===== src/rtl/systolic_tile_scheduler.sv =====
// Tiling controller for a TILE x TILE systolic array.
// Walks an M x K x N GEMM in TILE-sized blocks (WS or OS loop order) and
// issues one tile command at a time: A/W/O base addresses, edge sizes and
// first/last-k flags. Edge tiles carry their true sizes, so the host does
// not need to zero-pad the operands.
module systolic_tile_scheduler #(
    parameter int TILE   = 8,
    parameter int DIM_W  = 16,
    parameter int ADDR_W = 32
) (
    input  logic              clk,
    input  logic              reset,
    input  logic              start,
    input  logic              mode,
    input  logic [DIM_W-1:0]  m_dim,
    input  logic [DIM_W-1:0]  k_dim,
    input  logic [DIM_W-1:0]  n_dim,
    output logic              cmd_valid,
    input  logic              cmd_ready,
    output logic [ADDR_W-1:0] cmd_a_base,
    output logic [ADDR_W-1:0] cmd_w_base,
    output logic [ADDR_W-1:0] cmd_o_base,
    output logic [DIM_W-1:0]  cmd_rows,
    output logic [DIM_W-1:0]  cmd_cols,
    output logic [DIM_W-1:0]  cmd_depth,
    output logic              cmd_first,
    output logic              cmd_last,
    input  logic              tile_done,
    output logic              busy,
    output logic              done,
    output logic              cfg_err
);

    typedef enum logic [1:0] {
        S_IDLE  = 2'd0,
        S_ISSUE = 2'd1,
        S_WAIT  = 2'd2,
        S_DONE  = 2'd3
    } state_t;

    localparam logic [DIM_W-1:0]  TILE_D     = DIM_W'(TILE);
    localparam logic [ADDR_W-1:0] TILE_BYTES = ADDR_W'(TILE * 4);

    state_t state_reg, state_next;

    // start_low_reg remembers that start was seen low on the previous cycle.
    // It clears on reset, so a start level still high after reset cannot launch.
    logic              start_low_reg;
    logic              mode_reg;
    logic              cfg_err_reg;
    logic [DIM_W-1:0]  m_reg, k_reg, n_reg;
    // Remaining extent from the current tile origin to the matrix edge.
    logic [DIM_W-1:0]  rem_m_reg, rem_k_reg, rem_n_reg;
    logic [DIM_W-1:0]  kt_reg, nt_reg;
    // Byte offsets of the current tile row: mt*TILE*k*4, kt*TILE*n*4, mt*TILE*n*4.
    logic [ADDR_W-1:0] a_row_reg, w_row_reg, o_row_reg;

    logic launch, dims_zero;
    logic last_m, last_k, last_n;
    logic step_m, step_k, step_n;
    logic wrap_m, wrap_k, wrap_n;
    logic issue;
    logic [ADDR_W-1:0] a_row_step, w_row_step, o_row_step;

    assign launch    = (state_reg == S_IDLE) && start && start_low_reg;
    assign dims_zero = (m_dim == '0) || (k_dim == '0) || (n_dim == '0);
    assign last_m    = (rem_m_reg <= TILE_D);
    assign last_k    = (rem_k_reg <= TILE_D);
    assign last_n    = (rem_n_reg <= TILE_D);

    // Advancing one tile row in A/O moves TILE*k or TILE*n elements.
    assign a_row_step = ADDR_W'(k_reg) * TILE_BYTES;
    assign w_row_step = ADDR_W'(n_reg) * TILE_BYTES;
    assign o_row_step = ADDR_W'(n_reg) * TILE_BYTES;

    // State register.
    always_ff @(posedge clk or posedge reset) begin
        if (reset) begin
            state_reg <= S_IDLE;
        end else begin
            state_reg <= state_next;
        end
    end

    // Next state plus tile-counter step/wrap controls for the selected loop order.
    always_comb begin
        state_next = state_reg;
        step_m = 1'b0;
        step_k = 1'b0;
        step_n = 1'b0;
        wrap_m = 1'b0;
        wrap_k = 1'b0;
        wrap_n = 1'b0;
        case (state_reg)
            S_IDLE: begin
                if (launch) begin
                    state_next = dims_zero ? S_DONE : S_ISSUE;
                end
            end
            S_ISSUE: begin
                if (cmd_ready) begin
                    state_next = S_WAIT;
                end
            end
            S_WAIT: begin
                if (tile_done) begin
                    state_next = S_ISSUE;
                    if (mode_reg) begin
                        // OS: kt innermost, then nt, then mt.
                        if (!last_k) begin
                            step_k = 1'b1;
                        end else begin
                            wrap_k = 1'b1;
                            if (!last_n) begin
                                step_n = 1'b1;
                            end else begin
                                wrap_n = 1'b1;
                                if (!last_m) begin
                                    step_m = 1'b1;
                                end else begin
                                    state_next = S_DONE;
                                end
                            end
                        end
                    end else begin
                        // WS: mt innermost so the W tile is reused, then kt, then nt.
                        if (!last_m) begin
                            step_m = 1'b1;
                        end else begin
                            wrap_m = 1'b1;
                            if (!last_k) begin
                                step_k = 1'b1;
                            end else begin
                                wrap_k = 1'b1;
                                if (!last_n) begin
                                    step_n = 1'b1;
                                end else begin
                                    state_next = S_DONE;
                                end
                            end
                        end
                    end
                end
            end
            S_DONE: begin
                if (!start) begin
                    state_next = S_IDLE;
                end
            end
            default: state_next = S_IDLE;
        endcase
    end

    // Start-edge tracking, job configuration latch and the error flag.
    always_ff @(posedge clk or posedge reset) begin
        if (reset) begin
            start_low_reg <= 1'b0;
            mode_reg      <= 1'b0;
            m_reg         <= '0;
            k_reg         <= '0;
            n_reg         <= '0;
            cfg_err_reg   <= 1'b0;
        end else begin
            start_low_reg <= !start;
            if (launch) begin
                mode_reg    <= mode;
                m_reg       <= m_dim;
                k_reg       <= k_dim;
                n_reg       <= n_dim;
                cfg_err_reg <= dims_zero;
            end else if (state_reg == S_DONE && !start) begin
                cfg_err_reg <= 1'b0;
            end
        end
    end

    // Tile position tracked incrementally: remaining extents and row offsets.
    always_ff @(posedge clk or posedge reset) begin
        if (reset) begin
            rem_m_reg <= '0;
            rem_k_reg <= '0;
            rem_n_reg <= '0;
            kt_reg    <= '0;
            nt_reg    <= '0;
            a_row_reg <= '0;
            w_row_reg <= '0;
            o_row_reg <= '0;
        end else if (launch) begin
            rem_m_reg <= m_dim;
            rem_k_reg <= k_dim;
            rem_n_reg <= n_dim;
            kt_reg    <= '0;
            nt_reg    <= '0;
            a_row_reg <= '0;
            w_row_reg <= '0;
            o_row_reg <= '0;
        end else begin
            if (step_m) begin
                rem_m_reg <= rem_m_reg - TILE_D;
                a_row_reg <= a_row_reg + a_row_step;
                o_row_reg <= o_row_reg + o_row_step;
            end else if (wrap_m) begin
                rem_m_reg <= m_reg;
                a_row_reg <= '0;
                o_row_reg <= '0;
            end
            if (step_k) begin
                rem_k_reg <= rem_k_reg - TILE_D;
                kt_reg    <= kt_reg + 1'b1;
                w_row_reg <= w_row_reg + w_row_step;
            end else if (wrap_k) begin
                rem_k_reg <= k_reg;
                kt_reg    <= '0;
                w_row_reg <= '0;
            end
            if (step_n) begin
                rem_n_reg <= rem_n_reg - TILE_D;
                nt_reg    <= nt_reg + 1'b1;
            end else if (wrap_n) begin
                rem_n_reg <= n_reg;
                nt_reg    <= '0;
            end
        end
    end

    // Command fields are driven only while a command is offered, zero otherwise.
    assign issue      = (state_reg == S_ISSUE);
    assign cmd_valid  = issue;
    assign cmd_a_base = issue ? (a_row_reg + ADDR_W'(kt_reg) * TILE_BYTES) : '0;
    assign cmd_w_base = issue ? (w_row_reg + ADDR_W'(nt_reg) * TILE_BYTES) : '0;
    assign cmd_o_base = issue ? (o_row_reg + ADDR_W'(nt_reg) * TILE_BYTES) : '0;
    assign cmd_rows   = issue ? (last_m ? rem_m_reg : TILE_D) : '0;
    assign cmd_cols   = issue ? (last_n ? rem_n_reg : TILE_D) : '0;
    assign cmd_depth  = issue ? (last_k ? rem_k_reg : TILE_D) : '0;
    assign cmd_first  = issue && (kt_reg == '0);
    assign cmd_last   = issue && last_k;
    assign busy       = (state_reg == S_ISSUE) || (state_reg == S_WAIT);
    assign done       = (state_reg == S_DONE);
    assign cfg_err    = cfg_err_reg;

endmodule


===== config.mk =====
export PLATFORM = ihp-sg13g2
export DESIGN_NAME = systolic_tile_scheduler
export DESIGN_NICKNAME = d
export VERILOG_FILES = /design/src/rtl/systolic_tile_scheduler.sv
export SDC_FILE = /design/constraint.sdc
export NUM_CORES = 1
export LEC_CHECK = 0
export ABC_AREA = 1
export BUFFER_PORTS_ARGS = -buffer_cell sg13g2_buf_4
export CAP_MARGIN = 10
export CORE_MARGIN = 20
export CORE_UTILIZATION = 55
export DETAILED_ROUTE_END_ITERATION = 7
export GPL_ROUTABILITY_DRIVEN = 0
export PLACE_DENSITY = 0.81
export RECOVER_POWER = 100
export SYNTH_ARGS = -nofsm -noshare
export SYNTH_HDL_FRONTEND = slang
export SYNTH_SLANG_ARGS = --single-unit

===== constraint.sdc =====
create_clock -name clk -period 4.85 [get_ports clk]
set_input_delay 0 -clock clk [delete_from_list [all_inputs] [get_ports clk]]
set_output_delay 0 -clock clk [all_outputs]
set_load 0.1 [all_outputs]

==> impl_metrics.csv <==
group,metric,value,unit
run_status,status,"finished clean",
cells_and_area,num_antenna_cells,0,
clocking,cts_made_buffers,32,
power,pwr-share-comb,37.1,%
worst_hold_path,hold_class,"in -> reg",
power,clkPwrFrac,18.1,%
sta,slew_headroom,73.2,%
logic_synthesis,syn_inst,2335,
die,initial_core_util,55.9,%
die,die_h,266,um
placed_design,hpwl,50500,um
clocking,cts_max_path_buffers,3,
power,p_leak,1360,nW
setup_path,cp_num_cells,24,
setup_path,rr_startpoint,"rem_k_reg[12]$_DFFE_PP0P_",
cells_and_area,multiInputGateArea,0.0138,sq mm
setup_path,critPathBufInv,3,
sta,fin_setup_tns,0,ns
clocking,cts_setup_buffers,0,
power,p_seq_share,44.8,%
detailed_routing,first_pass_iters,5,
sta,finalWorstSetupSlack,1.76,ns
flow_run,drv_cap,0,
logic_synthesis,synth.yosys.seq_area_share,37.3,%
global_routing,overflow,0,
logic_synthesis,yosysTopAreaCell,"dfrbpq_1",
setup_path,startpoint,"nt_reg[0]$_DFFE_PP0P_",
clocking,cts.sinks,214,
cells_and_area,final_cell_mix,"471 x nand2_1, 333 x inv_1, 246 x nor2_1",
sta,final-max-slew-violation-count,0,
die,dieWidth,266,um
global_routing,antenna_found_initial,0,
setup_path,crit_path_top_delay_cell,"buf_1",
logic_synthesis,synth.area.top_cells,"dfrbpq_1 37%, nand2_1 12%, inv_1 6.4%",
global_routing,grt_max_degree,9,
sta,rsz0062_at_grt,"false",
setup_path,r2r.worst_path.cells,17,
detailed_routing,drt-initial-drc-count,807,
detailed_routing,wl_metal4,4320,um
setup_path,end_kind,"primary output",
detailed_routing,drcViolationCount,0,
cells_and_area,drive_above_1_share,6.71,%
sta,finalSetupViolations,0,
setup_path,start_kind,"register",
cells_and_area,area_growth,10.5,%
placed_design,post-place-ws,2.31,ns
global_routing,grt_usage,11.3,%
global_routing,grt_first_pass_wirelength,96400,um
cells_and_area,fillers,2721,
cells_and_area,seqCellArea,0.0105,sq mm
clocking,cts_root_buf,"buf_8",
setup_path,critPathMaxFanout,8,
sta,period_needed,3.09,ns
clocking,cts_tree,"built",
detailed_routing,vias,15300,
detailed_routing,totalWireLength,62400,um
power,pwr_density_cell,252,mW/mm^2
setup_path,critPathTopFamily,"simple AND/OR/NAND/NOR gates",
power,ir_drop,5.99,mV
logic_synthesis,synth-main-ff-cell,"dfrbpq_1",
sta,hold_viol_final,0,
sta,drv_fanout,0,
sta,worst_pin_slew,0.673,ns
die,core,0.0503,sq mm
detailed_routing,detail-route-antenna-nets,0,
sta,skew,0.0158,ns
setup_path,path_cells,"nand2_1 > inv_2 > a21oi_2 > nand2_2 > nand3_1 > nand2_2 > nand3_1 > nand2_2 > nand3_1 > nand2_2 > nand3_1 > nand2_2 > nand3_1 > nand2_2 > nand3_1 > nand2_2 > nand3_1 > nand2_1 > nand2_2 > buf_1 > nor2_1 > nor2_1 > nor3_1 > buf_1",
cells_and_area,final_common_cell,"nand2_1",
placed_design,portBuffers,152,
logic_synthesis,synth.top_cell.area_share,37.3,%
setup_path,rrSetupSlack,2.00,ns
die,ios,204,
power,p_sw,2.86,mW
die,rows,59,
logic_synthesis,synthesis.area,0.0281,sq mm
logic_synthesis,ys_types,37,
logic_synthesis,synth.avg_cell_area,12.0,sq um
setup_path,crit_top_cell,"nand2_2",
global_routing,grt_pass1_vias,14900,
die,taps,0,
clocking,clkTransAtPathRegs,0.03,ns
logic_synthesis,synth_warnings,1,
setup_path,worst_r2r_endpoint,"a_row_reg[21]$_DFFE_PP0P_",
power,switching_share,36.6,%
cells_and_area,nets,2588,
sta,fmax,323,MHz
power,internal_power,4.97,mW
detailed_routing,wl_per_cell,24.6,um
detailed_routing,vias_per_cell,6.04,
clocking,clk_latency,0.31,ns
die,die-area,0.0708,sq mm
detailed_routing,wl_metal3,27200,um
setup_path,crit_path_end,"cmd_o_base[27]",
setup_path,cpPeakStageDelay,0.38,ns
clocking,h-tree-depth,2,
setup_path,crit_arrival,3.09,ns
setup_path,cp_data_required_time,4.85,ns
sta,min_period_over_period,63.8,%
logic_synthesis,ys_ff_latch,214,
detailed_routing,routedLengthmetal2,30900,um
setup_path,critPathKind,"reg -> out",
worst min-delay path, stage by stage:
cell and delay, ns:
buf_4 0.07, nor2_1 0.07, a21oi_1 0.12
synthesized netlist by cell type, types with 13 or more instances:
master	number
nor2b_1	44
xnor2_1	21
a21o_1	15
nand3_1	118
nand2b_1	40
nand2_2	56
nand3b_1	15
buf_4	13
buf_8	14
nor4_1	29
nor2_1	243
a22oi_1	20
o21ai_1	172
nand2_1	460
buf_1	163
dfrbpq_1	214
nor2_2	16
mux2_1	15
inv_1	329
nor3_1	79
a21oi_1	169
worst min path at each step:
stage / from / end / slack [ns] / cells past startpoint
3_5_place_dp: start / start_low_reg$_DFF_PP0_ / 0.15 / 2
2_1_floorplan: start / start_low_reg$_DFF_PP0_ / 0.06 / 1
4_1_cts: n_dim[13] / n_reg[13]$_DFFE_PP0P_ / 0.01 / 3
3_3_place_gp: start / start_low_reg$_DFF_PP0_ / 0.14 / 2
5_1_grt: n_dim[13] / n_reg[13]$_DFFE_PP0P_ / 0.01 / 3
6_report: n_dim[13] / n_reg[13]$_DFFE_PP0P_ / 0.04 / 3
layer usage:
layer	GRT usage [%]	vias to the layer above	share of wire, %
Metal1	-	7840	-
Metal2	27.3	6844	49
Metal3	18.0	623	44
Metal4	1.03	11	6.9
Metal5	0	-	0.095
what timing repair did:
item                                   4_1_cts  5_1_grt
setup endpoints to repair                    0        0
hold buffers                                52        0
endpoints found under the hold margin       77        0
gates resized for setup                      0        0
power groups by stage:
| stage | registers, mW | logic [mW] | clock network (mW) |
|---|---|---|---|
| after floorplan | 3.37 | 2.47 | 0 |
| after global placement | 3.51 | 2.86 | 0 |
| after detailed placement | 3.53 | 2.95 | 0 |
| after CTS | 3.51 | 3.00 | 1.42 |
| after global routing | 3.56 | 3.21 | 1.48 |
| final | 3.51 | 2.91 | 1.42 |
cells by family after synthesis:
family          Yosys count  synth area share (%)
simple gates           1147                  33.8
buf+inv                 539                  13.3
compound gates          387                  13.0
flops                   214                  37.3
xor+xnor                 32                  1.65
mux                      15                 0.967
other cells               1                0.0258
metrics by stage:
step	hold slack [ns]	util (%)	instance area, sq um	power, mW	cells
2_1_floorplan	0.0593	-	28500	5.83	2385
3_3_place_gp	0.145	58.9	29600	6.37	2448
3_5_place_dp	0.149	58.9	29600	6.48	2448
4_1_cts	0.0101	63.4	31900	7.93	2534
5_1_grt	0.0118	61.8	31100	8.26	2534
6_report	0.0404	61.8	31100	7.84	2534
area by class of cell:
| class | instances | area share [%] |
|---|---|---|
| clock buffers | 33 | 4.46 |
| inverters | 340 | 6.02 |
| tie cells | 51 | 1.19 |
| repair buffers | 314 | 10.2 |
| multi-input cells | 1581 | 44.4 |
| flip-flops and latches | 214 | 33.7 |
| clock inverters | 1 | 0.0233 |
No activity file was read; power rests on OpenSTA's default activity.
